File: src/rtl/collatz_pkg.sv
// Collatz engine shared types: FSM state encoding and
// default widths for the starting value, working value and step counter.
package collatz_pkg;

    localparam int IN_W_DEF   = 16;
    localparam int WORK_W_DEF = 32;
    localparam int CNT_W_DEF  = 16;

    typedef enum logic [1:0] {
        IDLE = 2'd0,
        RUN  = 2'd1,
        DONE = 2'd2
    } state_t;

endpackage

File: src/rtl/collatz_step.sv
// One combinational Collatz step: even -> cur/2, odd -> 3*cur+1.
// Ports: cur (in), nxt (truncated next value), ovf (next value exceeds WORK_W).
module collatz_step
    import collatz_pkg::*;
#(
    parameter int WORK_W = WORK_W_DEF
) (
    input  logic [WORK_W-1:0] cur,
    output logic [WORK_W-1:0] nxt,
    output logic              ovf
);

    localparam int XW = WORK_W + 2;

    logic [XW-1:0] ext;
    logic [XW-1:0] wide;

    // Two guard bits hold the worst case 3*(2^W-1)+1 exactly.
    always_comb begin
        ext = {2'b00, cur};
        if (cur[0]) begin
            wide = (ext << 1) + ext + XW'(1);
        end else begin
            wide = ext >> 1;
        end
        nxt = wide[WORK_W-1:0];
        ovf = |wide[XW-1:WORK_W];
    end

endmodule

File: src/rtl/collatz_engine.sv
// Iterative Collatz run engine: one step per clock until cur reaches 1.
// Ports: clk, rst (async high), start, n_in -> busy, done, err, steps, peak.
// Optional macro COLLATZ_PEAK_EN enables peak tracking; otherwise peak is 0.
module collatz_engine
    import collatz_pkg::*;
#(
    parameter int IN_W   = IN_W_DEF,
    parameter int WORK_W = WORK_W_DEF,
    parameter int CNT_W  = CNT_W_DEF
) (
    input  logic              clk,
    input  logic              rst,
    input  logic              start,
    input  logic [IN_W-1:0]   n_in,
    output logic              busy,
    output logic              done,
    output logic              err,
    output logic [CNT_W-1:0]  steps,
    output logic [WORK_W-1:0] peak
);

    state_t            state_q, state_d;
    logic [WORK_W-1:0] cur_q, cur_d;
    logic [CNT_W-1:0]  steps_q, steps_d;
    logic              err_q, err_d;

    logic [WORK_W-1:0] nxt;
    logic              ovf;
    logic [WORK_W-1:0] n_ext;
    logic              is_zero;
    logic              is_one;
    logic              sat;
    logic              accept;
    logic              do_step;

    collatz_step #(
        .WORK_W (WORK_W)
    ) u_step (
        .cur (cur_q),
        .nxt (nxt),
        .ovf (ovf)
    );

    assign n_ext   = WORK_W'(n_in);
    assign is_zero = (cur_q == '0);
    assign is_one  = (cur_q == WORK_W'(1));
    assign sat     = (steps_q == {CNT_W{1'b1}});
    assign accept  = (state_q == IDLE) && start;
    // A real step only when nothing terminates the run this edge.
    assign do_step = (state_q == RUN) && !is_zero && !is_one
                     && !sat && !ovf;

    always_ff @(posedge clk or posedge rst) begin
        if (rst) begin
            state_q <= IDLE;
            cur_q   <= '0;
            steps_q <= '0;
            err_q   <= 1'b0;
        end else begin
            state_q <= state_d;
            cur_q   <= cur_d;
            steps_q <= steps_d;
            err_q   <= err_d;
        end
    end

    always_comb begin
        state_d = state_q;
        unique case (1'b1)
            (state_q == IDLE): begin
                if (start) state_d = RUN;
            end
            (state_q == RUN): begin
                if (!do_step) state_d = DONE;
            end
            default: state_d = IDLE;
        endcase
    end

    always_comb begin
        cur_d   = cur_q;
        steps_d = steps_q;
        err_d   = err_q;
        if (accept) begin
            cur_d   = n_ext;
            steps_d = '0;
            err_d   = 1'b0;
        end else if (state_q == RUN) begin
            if (is_zero) begin
                err_d   = 1'b1;
                steps_d = '0;
            end else if (is_one) begin
                err_d = 1'b0;
            end else if (sat || ovf) begin
                // Abort leaves cur/steps/peak as they were.
                err_d = 1'b1;
            end else begin
                cur_d   = nxt;
                steps_d = steps_q + 1'b1;
            end
        end
    end

    always_comb begin
        busy  = (state_q != IDLE);
        done  = (state_q == DONE);
        err   = err_q;
        steps = steps_q;
    end

`ifdef COLLATZ_PEAK_EN
    logic [WORK_W-1:0] peak_q, peak_d;

    always_ff @(posedge clk or posedge rst) begin
        if (rst) begin
            peak_q <= '0;
        end else begin
            peak_q <= peak_d;
        end
    end

    always_comb begin
        peak_d = peak_q;
        if (accept) begin
            peak_d = n_ext;
        end else if (do_step && (nxt > peak_q)) begin
            peak_d = nxt;
        end
    end

    assign peak = peak_q;
`else
    assign peak = '0;
`endif

endmodule

File: config.mk
export PLATFORM = ihp-sg13g2
export DESIGN_NAME = collatz_engine
export DESIGN_NICKNAME = d
export VERILOG_FILES = /design/src/rtl/collatz_pkg.sv /design/src/rtl/collatz_step.sv /design/src/rtl/collatz_engine.sv
export SDC_FILE = /design/constraint.sdc
export NUM_CORES = 1
export LEC_CHECK = 0
export ABC_AREA = 1
export BUFFER_PORTS_ARGS = -buffer_cell sg13g2_buf_2
export CAP_MARGIN = 20
export CELL_PAD_IN_SITES_DETAIL_PLACEMENT = 1
export CELL_PAD_IN_SITES_GLOBAL_PLACEMENT = 1
export CORE_MARGIN = 20
export CORE_UTILIZATION = 45
export CTS_CLUSTER_DIAMETER = 150
export DETAILED_ROUTE_END_ITERATION = 6
export PLACE_DENSITY = 0.84
export SKIP_LAST_GASP = 1
export SLEW_MARGIN = 20
export SYNTH_ARGS = -nofsm -noshare
export SYNTH_HDL_FRONTEND = slang
export SYNTH_SLANG_ARGS = --single-unit
File: constraint.sdc
create_clock -name clk -period 4.58 [get_ports clk]
set_clock_uncertainty 0.2 [all_clocks]
set_input_delay 1.374 -clock clk [delete_from_list [all_inputs] [get_ports clk]]
set_output_delay 1.374 -clock clk [all_outputs]
set_load 0.02 [all_outputs]
After elaboration in Yosys (flattened, before gate mapping)
Cells that the tools add are included.
W data, S select, Z words.
{"block": "op_classes", "add_sub_neg": 3, "eq_ne": 11, "mux": 19, "reduce_logical": 20}
{"op": "$mux W32", "n": 5}
{"op": "$mux W16", "n": 5}
{"op": "$add A33 B32 Y34", "n": 1}
{"op": "$add A34 B1 Y34 const B", "n": 1}
{"op": "$mux W34", "n": 1}
{"op": "$eq A32 B1 Y1 const B", "n": 1}
{"op": "$logic_not A32 Y1", "n": 1}
{"op": "$add A16 B1 Y16 const B", "n": 1}
{"op": "$eq A16 B16 Y1 const B", "n": 1}
{"op": "$ne A2 B2 Y1 const B", "n": 3}
{"op": "$logic_and A1 B1 Y1", "n": 5}
{"op": "$mux W1", "n": 5}
{"op": "$logic_not A1 Y1", "n": 4}
{"op": "$mux W2", "n": 2}
{"op": "$ne A2 B1 Y1 const B", "n": 2}
{"op": "$pmux W2 S2", "n": 1}
{"op": "$reduce_and A2 Y1", "n": 2}
{"op": "$reduce_and A4 Y1", "n": 1}
{"op": "$reduce_bool A2 Y1", "n": 2}
{"op": "$reduce_bool A4 Y1", "n": 1}
{"op": "$ne A3 B2 Y1 const B", "n": 1}
{"op": "$ne A3 B3 Y1 const B", "n": 1}
{"op": "$reduce_and A3 Y1", "n": 1}
{"op": "$eq A2 B1 Y1 const B", "n": 1}
{"op": "4 further kinds", "n": 4}
{"block": "totals", "regBits": 51, "in_bits": 19, "out_inout_bits": 51, "elab_cells": 57}

Depth between registers and ports, before layout
Gate-level depths: netlist (run 1).
{"block": "logic_depth", "ltp_word": 10, "mapped_depth": 30}

Hierarchy
From an unflattened synthesis (run 1), not the netlist that was laid out.
{"block": "hier_totals", "cells_unflattened": 689, "area_unflattened_um2": 8103.0}
{"mod": "collatz_engine", "instances": 1, "cells_per_inst": 373, "area_each_um2": 5140.2, "seq_area_each_um2": 2498.4}
{"mod": "collatz_step", "instances": 1, "cells_per_inst": 316, "area_each_um2": 2962.8, "seq_area_each_um2": 0.0}

Worst setup path after synthesis (run 1)
Ideal clock, no wire load.
{"block": "synth_timing", "kind": "input port to flip-flop", "from": "in start", "to": "reg cur_q[16]", "setup_ns": 0.123, "arrival_ns": 2.054, "path_slack_ns": 2.203, "path_stages": 9, "n_path_buf": 2, "path_cell_list": "nand2_1 -> buf_8 -> inv_1 -> nor2_1 -> inv_1 -> buf_1 -> a22oi_1 -> nand2_1 -> o21ai_1"}
{"block": "synth_between", "elab_chain_cells": 3, "elab_cells_between_ends": 7}
{"item": "start, declared", "line_no": "collatz_engine.sv:13", "rtl": "input logic start,"}
{"item": "$logic_and A1 B1 Y1 *", "line_no": "collatz_engine.sv:48", "rtl": "assign accept = (state_q == IDLE) && start;"}
{"item": "$ne A2 B2 Y1 (no line) (tied with other cells)"}
{"item": "$reduce_and A4 Y1 (no line)"}
{"item": "end signal, assigned", "line_no": "collatz_engine.sv:61", "rtl": "cur_q <= cur_d;"}
{"item": "end, declared", "line_no": "collatz_engine.sv:23", "rtl": "logic [WORK_W-1:0] cur_q, cur_d;"}
Mark *: on every way between the ends. The rest lies on a longest branch, timed or not.
A chain may end at the register's enable or synchronous reset.

Worst setup path in the final report (run 1)
{"block": "layout_timing", "from": "reg cur_q[2]", "to": "reg cur_q[5]"}
{"block": "layout_between", "elab_chain_cells": 8, "elab_cells_between_ends": 16}
{"item": "$add A33 B32 Y34", "line_no": "collatz_step.sv:22", "rtl": "wide = (ext << 1) + ext + XW'(1);"}
{"item": "$add A34 B1 Y34", "line_no": "collatz_step.sv:22"}
{"item": "$mux W34", "line_no": "collatz_step.sv:21", "rtl": "if (cur[0]) begin"}
{"item": "$mux W32", "line_no": "collatz_engine.sv:94", "rtl": "end else if (sat || ovf) begin"}
{"item": "$mux W32", "line_no": "collatz_engine.sv:92", "rtl": "end else if (is_one) begin"}
{"item": "$mux W32", "line_no": "collatz_engine.sv:89", "rtl": "if (is_zero) begin"}
{"item": "$mux W32", "line_no": "collatz_engine.sv:88", "rtl": "end else if (state_q == RUN) begin"}
{"item": "$mux W32", "line_no": "collatz_engine.sv:84", "rtl": "if (accept) begin"}
Several ways; a longest one is shown, not always the timed one. The select of a mux whose other input is x is not followed.

==> results of run 1 <==
[area by class of cell]
cell class	instances	area, µm²
Clock buffer	9	131
Multi-Input combinational cell	473	4350
Tie cell	32	232
Inverter	109	610
Clock inverter	5	27.2
Sequential cell	51	2500
Fill cell	1391	8760
Timing Repair Buffer	74	604
[cells by family after synthesis]
group	count (synthesis)	synth area share, %
XOR/XNOR	49	8.73
AND/OR/NAND/NOR	273	27.4
other	1	0.0891
flip-flops	51	30.7
buffers and inverters	184	15.8
AO/OA/AOI/OAI	151	17.3
[placed cells by master, fill, tap and decap left out, types with 12 or more instances in the layout]
master    netlist  layout
buf_1          60      37
tielo           1      32
nor3_1         12      12
nor2_1         73      73
a22oi_1        12      12
xor2_1         23      23
inv_1         100     105
xnor2_1        26      26
nand3_1        31      31
nand2_1       107     107
buf_2           5      37
dfrbpq_1       51      51
a21oi_1        53      53
o21ai_1        82      82
[registers in the layout (all words and copies together) (netlist names)]
register / flops
err: 1
steps: 16
cur_q: 32
state_q: 2
[tightest hold or removal path: cells and delay by family, from the launching register on]
family | cells | cell delay (ns)
simple gates | 1 | 0.05
compound gates | 1 | 0.07
flops | 1 | 0.19
[Yosys cell counts]
| library cell | count |
|---|---|
| nand2_1 | 107 |
| inv_1 | 100 |
| o21ai_1 | 82 |
| nor2_1 | 73 |
| buf_1 | 60 |
| a21oi_1 | 53 |
| dfrbpq_1 | 51 |
| nand3_1 | 31 |
| xnor2_1 | 26 |
| xor2_1 | 23 |
| a22oi_1 | 12 |
| nor3_1 | 12 |
| nand2b_1 | 10 |
| nor2_2 | 10 |
| inv_2 | 9 |
| nand2_2 | 9 |
| buf_8 | 6 |
| nand4_1 | 6 |
| buf_2 | 5 |
| buf_4 | 4 |
| nor2b_1 | 4 |
| a21o_1 | 3 |
| and2_1 | 3 |
| nand3b_1 | 2 |
| nor3_2 | 2 |
| a221oi_1 | 1 |
| and3_1 | 1 |
| nand2b_2 | 1 |
| nor4_1 | 1 |
| or2_1 | 1 |
| tielo | 1 |
[where the power goes]
part / switching [mW] / internal [mW] / total (mW)
clock: 0.114 / 0.0762 / 0.191
combinational: 1.07 / 0.620 / 1.69
sequential: 0.188 / 0.917 / 1.10
[per-layer routing]
| layer | vias to the layer above | track usage [%] | part of all wire [%] |
|---|---|---|---|
| Metal1 | 2290 | - | - |
| Metal2 | 2032 | 20.9 | 56 |
| Metal3 | 61 | 12.2 | 42 |
| Metal4 | 0 | 0 | 1.7 |
| Metal5 | - | 0 | 0 |
[worst max-delay path by stage]
| stage | from | endpoint | slack [ns] | cells after the start |
|---|---|---|---|---|
| 6_report | cur_q[2]$_DFFE_PP0P_ | cur_q[5]$_DFFE_PP0P_ | 1.48 | 28 |
| 5_1_grt | steps[0]$_DFFE_PP0P_ | cur_q[7]$_DFFE_PP0P_ | 1.19 | 29 |
| 4_1_cts | steps[0]$_DFFE_PP0P_ | cur_q[5]$_DFFE_PP0P_ | 1.52 | 29 |
| 3_5_place_dp | steps[0]$_DFFE_PP0P_ | cur_q[5]$_DFFE_PP0P_ | 1.55 | 29 |
| 3_3_place_gp | cur_q[2]$_DFFE_PP0P_ | cur_q[6]$_DFFE_PP0P_ | 1.77 | 28 |
| 2_1_floorplan | rst | cur_q[0]$_DFFE_PP0P_ | 1.91 | 1 |
==> metrics.yaml, run 1 <==
finish:
  final_cell_area_mm2: 0.00845
  layout-drive-gt1-share_pct: 10.2
  diodes: 0
  post-route-util_pct: 49.1
  area_delta_synth_final_pct: 3.77
  fin_cells: 753
  nets: 769
worst_setup_path:
  cp_slowest_cell: "dfrbpq_1"
  crit_type: "reg2reg"
  reg2reg_depth: 28
  max_stage_delay_ns: 0.25
  end_kind: "register"
  crit_required_ns: 4.48
  crit_top_cell: "nand2_1"
  crit_path_max_fanout: 8
  r2r_setup_slack_ns: 1.48
  startpoint_type: "register"
  cp_num_buf_inv: 3
  r2r-start: "cur_q[2]$_DFFE_PP0P_"
  rr_endpoint: "cur_q[5]$_DFFE_PP0P_"
  cp_top_family: "simple AND/OR/NAND/NOR gates"
  cp.arrival_ns: 3.00
logic_synthesis:
  ys_ff_latch: 51
  yosysTopAreaCell: "dfrbpq_1"
  synth_top_area_share_pct: 30.7
  synthCells: 709
  ys_types: 31
  synth_top_cells_by_area: "dfrbpq_1 (31%), nand2_1 (9.5%), o21ai_1 (9.1%)"
  synth.avg_cell_area_um2: 11.5
  ys.warnings.count: 1
  yosysSeqAreaShare_pct: 30.7
  synth_area_mm2: 0.00814
placement:
  dp.cells: 739
  placed_area_mm2: 0.00829
  dpl.hpwl_mm: 14.8
  gp_congestion: 0.517
  dp_slack_ns: 1.55
  portBuffers: 37
hold_path:
  hp-start: "err$_DFFE_PP0P_"
  hold_depth: 2
  hold-path-endpoint: "err$_DFFE_PP0P_"
  hp-class: "reg2reg"
global_routing:
  grt_pass1_wl_mm: 29.1
  track_usage_pct: 8.03
  grt_pass1_vias: 4662
  grt_overflow: 0
  grt_max_degree: 9
  antenna_found_initial: 0
detailed_routing:
  wire_per_inst_um: 24.1
  routed_wl_mm: 18.2
  metal3WireLength_mm: 7.62
  metal4_length_um: 307
  via_per_inst: 5.82
  drt-metal2-wl_mm: 10.3
  drc_errors: 0
  vias: 4383
  detail_route.first_pass.iterations: 4
  drt_iter0_markers: 205
  drt.antenna.violating_nets: 0
clock_tree:
  cts.path.max_buffers: 2
  clk_pin_slew_ns: 0.06
  tritoncts: "built"
  insertion_delay_ns: 0.24
  cts_resized: 0
  cts_buffers: 9
  cts_hold_buf: 0
  cts_setup_buffers: 0
  cts_max_level: 3
  clock-sinks: 51
  clockRootBuffer: "buf_4"
pwr:
  power_density_mw_per_mm2: 353
  peakVddDrop_mv: 6.69
  power_leakage_nw: 487
  fin_total_pwr_mw: 2.99
sta:
  finalCriticalPeriod_ns: 3.10
  tightest_slew_ns: 0.292
  finalSetupViolations: 0
  drv_fanout: 0
  relSlewSlack_pct: 88.4
  fin_ws_ns: 1.48
  max_freq_mhz: 322
  rsz0062_at_grt: "false"
  fin_hold_ws_ns: 0.142
  finalSetupTns_ns: 0
  hold_viol_final: 0
  report.final.slew_viol_count: 0
  post-route-period-util_pct: 67.7
floorplan:
  fp.dieH_um: 175
  rows: 34
  start_util_pct: 47.3
  io_pins: 70
  n_tap_cell: 0
  core-area_mm2: 0.0172
  die_area_mm2: 0.0305
  die_x_um: 175
flow_run:
  max_cap_violations: 0
outcome:
  status: "complete, no violations"
(Power assumes the default switching activity.)
==> inputs of run 2 (changes only) <==
Settings changed: CORE_UTILIZATION 45 to 44, PLACE_DENSITY 0.84 to 0.82.
Clock period 4.58 ns to 3.2 ns, I/O delays scaled along.
==> run 2 against run 1 <==
Compared with the run above: largest power group unchanged; first-iteration DRC count increased by 2.9%; worst hold slack got worse by 0.0068 ns; global-route usage about the same; register-to-register slack got worse by 1.1 ns; routed wire length increased by 0.16%; die area increased by 1.7%; highest routed layer is now Metal5.
==> metrics.yaml, run 2 (same netlist as run 1, synthesis figures left out) <==
sta:
  rsz0062_at_grt: "false"
  tightest_slew_ns: 0.255
  relSlewSlack_pct: 89.8
  fin_hold_ws_ns: 0.135
  max_freq_mhz: 352
  finalSetupTns_ns: 0
  hold_viol_final: 0
  finalCriticalPeriod_ns: 2.84
  drv_fanout: 0
  report.final.slew_viol_count: 0
  finalSetupViolations: 0
  post-route-period-util_pct: 88.7
finish:
  multi_input_area_mm2: 0.00435
  diodes: 0
  largest_reg_flops: 32
  largest-register: "cur_q"
  nets: 772
  final_cell_area_mm2: 0.00847
  layout_commonest_cell: "nand2_1"
  nFillCells: 1446
  area_delta_synth_final_pct: 4.03
  layout_common_cells: "nand2_1 (107), inv_1 (105), o21ai_1 (82), nor2_1 (73), a21oi_1 (53)"
  ff_latch_area_mm2: 0.00250
  layout-drive-gt1-share_pct: 10.2
clock_tree:
  cts_resized: 0
  tritoncts: "built"
  cts_buffers: 9
  clockRootBuffer: "buf_4"
  insertion_delay_ns: 0.24
  cts.path.max_buffers: 2
  cts_hold_buf: 0
  cts_max_level: 3
  clk_pin_slew_ns: 0.05
  clock-sinks: 51
  cts_setup_buffers: 0
global_routing:
  grtUsagemetal2_pct: 21.1
  grt_overflow: 0
  use_metal3_pct: 12.0
  grt_pass1_wl_mm: 29.6
  grt.busiest_layer: "Metal2"
  track_usage_pct: 8.04
  grt_max_degree: 9
  grt_use_metal4_pct: 0.249
  antenna_found_initial: 0
  grt_pass1_vias: 4683
placement:
  dpl.hpwl_mm: 15.0
  gp_congestion: 0.535
  portBuffers: 37
  placed_area_mm2: 0.00831
pwr:
  power_leakage_nw: 535
  power_density_mw_per_mm2: 505
  peakVddDrop_mv: 9.06
worst_setup_path:
  crit_required_ns: 3.11
  max_stage_delay_ns: 0.24
  crit_path_max_fanout: 8
  cp_num_buf_inv: 2
  cp_slowest_cell: "dfrbpq_1"
  startpoint_type: "register"
  crit_type: "reg2reg"
  end_kind: "register"
  crit_top_cell: "nand2_1"
  cp.arrival_ns: 2.75
  cp_top_family: "simple AND/OR/NAND/NOR gates"
floorplan:
  rows: 35
  die_x_um: 176
  n_tap_cell: 0
  io_pins: 70
  core-area_mm2: 0.0180
  fp.dieH_um: 176
  die_area_mm2: 0.0310
  start_util_pct: 45.3
detailed_routing:
  drt_iter0_markers: 211
  routed_wl_mm: 18.2
  via_per_inst: 5.81
  detail_route.first_pass.iterations: 4
  drt.antenna.violating_nets: 0
  vias: 4390
  drc_errors: 0
  wire_per_inst_um: 24.1
outcome:
  status: "complete, no violations"
hold_path:
  hp-class: "reg2reg"
flow_run:
  max_cap_violations: 0
## run 2: cell count changes in the layout (fill, tap and decap cells not counted)
cell,previous run,this run
buf_1,37,40
## run 2: layout make-up
| class | count | share of cell area, % |
|---|---|---|
| multi-input combinational | 473 | 51.3 |
| clock buffer | 9 | 1.54 |
| tie | 32 | 2.74 |
| sequential | 51 | 29.5 |
| inverter | 109 | 7.20 |
| clock inverter | 5 | 0.321 |
| timing repair buffer | 77 | 7.39 |
## run 2: power breakdown
part           internal (mW)  switching, mW  total, mW
combinational          0.891           1.55       2.44
clock                  0.109          0.149      0.258
sequential              1.31          0.270       1.58
## run 2: final timing paths
| kind | from | end | slack (ns) | cells past startpoint |
|---|---|---|---|---|
| max in group asynchronous | rst | cur_q[19]$_DFFE_PP0P_ | 1.42 | 4 |
| hold reg to reg | err$_DFFE_PP0P_ | err$_DFFE_PP0P_ | 0.14 | 2 |
| setup reg to reg | cur_q[2]$_DFFE_PP0P_ | cur_q[28]$_DFFE_PP0P_ | 0.36 | 27 |
| setup / recovery | cur_q[2]$_DFFE_PP0P_ | cur_q[28]$_DFFE_PP0P_ | 0.36 | 27 |
| hold / removal | err$_DFFE_PP0P_ | err$_DFFE_PP0P_ | 0.14 | 2 |
| min in group asynchronous | rst | steps[5]$_DFFE_PP0P_ | 0.81 | 2 |
## run 2: per-stage QoR
step                      util, %  setup slack (ns)  instances  total power, mW
after floorplan                 -             0.863        740             3.49
after global placement       46.2             0.551        741             3.88
after detailed placement     46.2             0.366        741             4.00
after CTS                    47.1             0.322        755             4.28
after global routing         47.1            0.0444        756             4.65
final                        47.1             0.361        756             4.28
## run 2: worst reg2reg max path, delay by kind of cell, from the launching register on
family | cells | stage delay, ns
simple gates | 25 | 1.98
buf+inv | 2 | 0.32
flops | 1 | 0.24
## run 2: routing by layer
metal / vias up / part of all wire, % / wire length [µm]
Metal1: 2298 / - / -
Metal2: 2019 / 55 / 10100
Metal3: 71 / 42 / 7570
Metal4: 2 / 3.0 / 546
Metal5: - / 0.12 / 21
==> inputs of run 3 (changes only) <==
Settings changed: CORE_UTILIZATION 44 to 45, PLACE_DENSITY 0.82 to 0.83, SYNTH_HIERARCHICAL from default to 1.
==> run 3 against run 2 <==
Compared with the run above: via count down 1.4%; non-clock buffer count up 9; sequential cell count did not move; sequential share of layout area shrank 0.89 points; power down 74%; synthesized cell count decreased by 2.8%; critical path depth rose by 2; maximum frequency grew 2.2%; final cell count increased by 0.93%; setup slack improved by 0.061 ns; global-route usage shrank 0.23 points; worst hold slack got worse by 0.0039 ns; critical path type unchanged; highest routed layer unchanged.
==> metrics.yaml, run 3 <==
worst_setup_path:
  reg2reg_depth: 29
  crit_required_ns: 3.11
  r2r-start: "cur_q[1]$_DFFE_PP0P_"
  r2r_setup_slack_ns: 0.42
  crit_top_cell: "nand2_2"
  crit_path_max_fanout: 8
  max_stage_delay_ns: 0.26
  rr_endpoint: "cur_q[22]$_DFFE_PP0P_"
  startpoint_type: "register"
  end_kind: "register"
  crit_type: "reg2reg"
  cp_slowest_cell: "dfrbpq_1"
  cp.arrival_ns: 2.69
global_routing:
  track_usage_pct: 7.82
  antenna_found_initial: 0
  grt_pass1_wl_mm: 28.6
  grt_pass1_vias: 4546
  grt_overflow: 0
  grt_max_degree: 9
floorplan:
  core-area_mm2: 0.0172
  n_tap_cell: 0
  rows: 34
  die_area_mm2: 0.0303
  start_util_pct: 47.1
  fp.dieH_um: 174
  io_pins: 70
  die_x_um: 174
sta:
  finalSetupTns_ns: 0
  hold_viol_final: 0
  report.final.slew_viol_count: 0
  drv_fanout: 0
  post-route-period-util_pct: 86.8
  finalSetupViolations: 0
  max_freq_mhz: 360
  finalCriticalPeriod_ns: 2.78
  tightest_slew_ns: 0.257
  fin_hold_ws_ns: 0.131
  relSlewSlack_pct: 89.8
  rsz0062_at_grt: "false"
hold_path:
  hold-path-endpoint: "steps[3]$_DFFE_PP0P_"
  hold_depth: 2
  hp-start: "steps[3]$_DFFE_PP0P_"
  hp-class: "reg2reg"
logic_synthesis:
  ys_ff_latch: 51
  yosys-top-cells-count: "nand2_1 (119), nor2_1 (68), nand3_1 (66)"
  synth_top_cells_by_area: "dfrbpq_1 (31%), nand2_1 (11%), nand3_1 (7.4%)"
  synth_top_area_share_pct: 30.8
  synth_area_mm2: 0.00810
  yosysSeqAreaShare_pct: 30.8
  synth.most_common_cell: "nand2_1"
  ys_types: 25
  yosysTopAreaCell: "dfrbpq_1"
  synthCells: 689
  ys.warnings.count: 4
  synthFlopType: "dfrbpq_1"
  synth.avg_cell_area_um2: 11.8
detailed_routing:
  routed_wl_mm: 17.4
  drt.antenna.violating_nets: 0
  drc_errors: 0
  vias: 4330
  drt_iter0_markers: 195
  wire_per_inst_um: 22.8
  via_per_inst: 5.67
  detail_route.first_pass.iterations: 4
clock_tree:
  clockRootBuffer: "buf_4"
  cts_buffers: 9
  cts.path.max_buffers: 2
  cts_resized: 0
  tritoncts: "built"
  insertion_delay_ns: 0.25
  cts_setup_buffers: 0
  cts_max_level: 3
  clock-sinks: 51
  cts_hold_buf: 0
  clk_pin_slew_ns: 0.05
finish:
  largest-register: "cur_q"
  layout_commonest_cell: "nand2_1"
  diodes: 0
  largest_reg_flops: 32
  final_cell_area_mm2: 0.00874
  nets: 779
  layout_common_cells: "nand2_1 (119), nor2_1 (68), nand3_1 (66), inv_1 (59), dfrbpq_1 (51)"
  layout-drive-gt1-share_pct: 12.3
  area_delta_synth_final_pct: 7.81
outcome:
  status: "complete, no violations"
pwr:
  power_leakage_nw: 477
  power_density_mw_per_mm2: 130
  peakVddDrop_mv: 2.80
placement:
  placed_area_mm2: 0.00858
  dpl.hpwl_mm: 14.2
  gp_congestion: 0.514
  portBuffers: 37
flow_run:
  max_cap_violations: 0
run 3: worst max path at each step:
stage                               startpoint               endpoint  slack [ns]  depth (start not counted)
final                     cur_q[1]$_DFFE_PP0P_  cur_q[22]$_DFFE_PP0P_        0.42                         29
after global routing      cur_q[1]$_DFFE_PP0P_  cur_q[22]$_DFFE_PP0P_        0.14                         29
after CTS                 cur_q[1]$_DFFE_PP0P_  cur_q[22]$_DFFE_PP0P_        0.42                         29
after detailed placement  cur_q[1]$_DFFE_PP0P_  cur_q[21]$_DFFE_PP0P_        0.46                         29
after global placement    cur_q[2]$_DFFE_PP0P_   steps[0]$_DFFE_PP0P_        0.58                         29
after floorplan           cur_q[3]$_DFFE_PP0P_   cur_q[0]$_DFFE_PP0P_        0.92                         28
run 3: worst max-delay path, delay by kind of cell, from the launching register on:
family | cells | cell delay, ns
simple gates | 25 | 1.66
buf+inv | 4 | 0.53
flops | 1 | 0.26
run 3: per-layer routing:
layer	GRT usage (%)	share of wire [%]	vias up	wire, µm
Metal3	12.0	43	46	7530
Metal1	-	-	2340	-
Metal2	20.3	55	1942	9620
Metal4	0	1.2	2	217
Metal5	0	0.22	-	38
run 3: metrics by stage:
step / std cells / setup slack [ns] / power, mW / utilization, %
2_1_floorplan: 720 / 0.915 / 0.877 / -
3_3_place_gp: 749 / 0.582 / 0.880 / 49.8
3_5_place_dp: 749 / 0.457 / 0.880 / 49.8
4_1_cts: 763 / 0.421 / 1.14 / 50.8
5_1_grt: 763 / 0.145 / 1.17 / 50.8
6_report: 763 / 0.422 / 1.13 / 50.8
run 3: final cells by class:
type                       count  area (µm²)
tie                           32         232
timing repair buffer          86         697
inverter                      55         301
clock buffer                   9         131
multi-input combinational    525        4850
fill                        1351        8480
clock inverter                 5        27.2
sequential                    51        2500
run 3: power by group:
part	switching [mW]	total (mW)	internal [mW]
Combinational	0.0276	0.0346	0.00698
Clock	0.152	0.262	0.109
Sequential	0	0.836	0.836
Total	0.180	1.13	0.952
run 3: cell families after synthesis:
logic type / count (synthesis) / share of synthesized area (%)
and+or+nand+nor: 381 / 40.0
buffers and inverters: 112 / 9.23
AOI/OAI and AO/OA: 90 / 10.1
xor gates and xnor gates: 54 / 9.67
DFF: 51 / 30.8
other: 1 / 0.0896
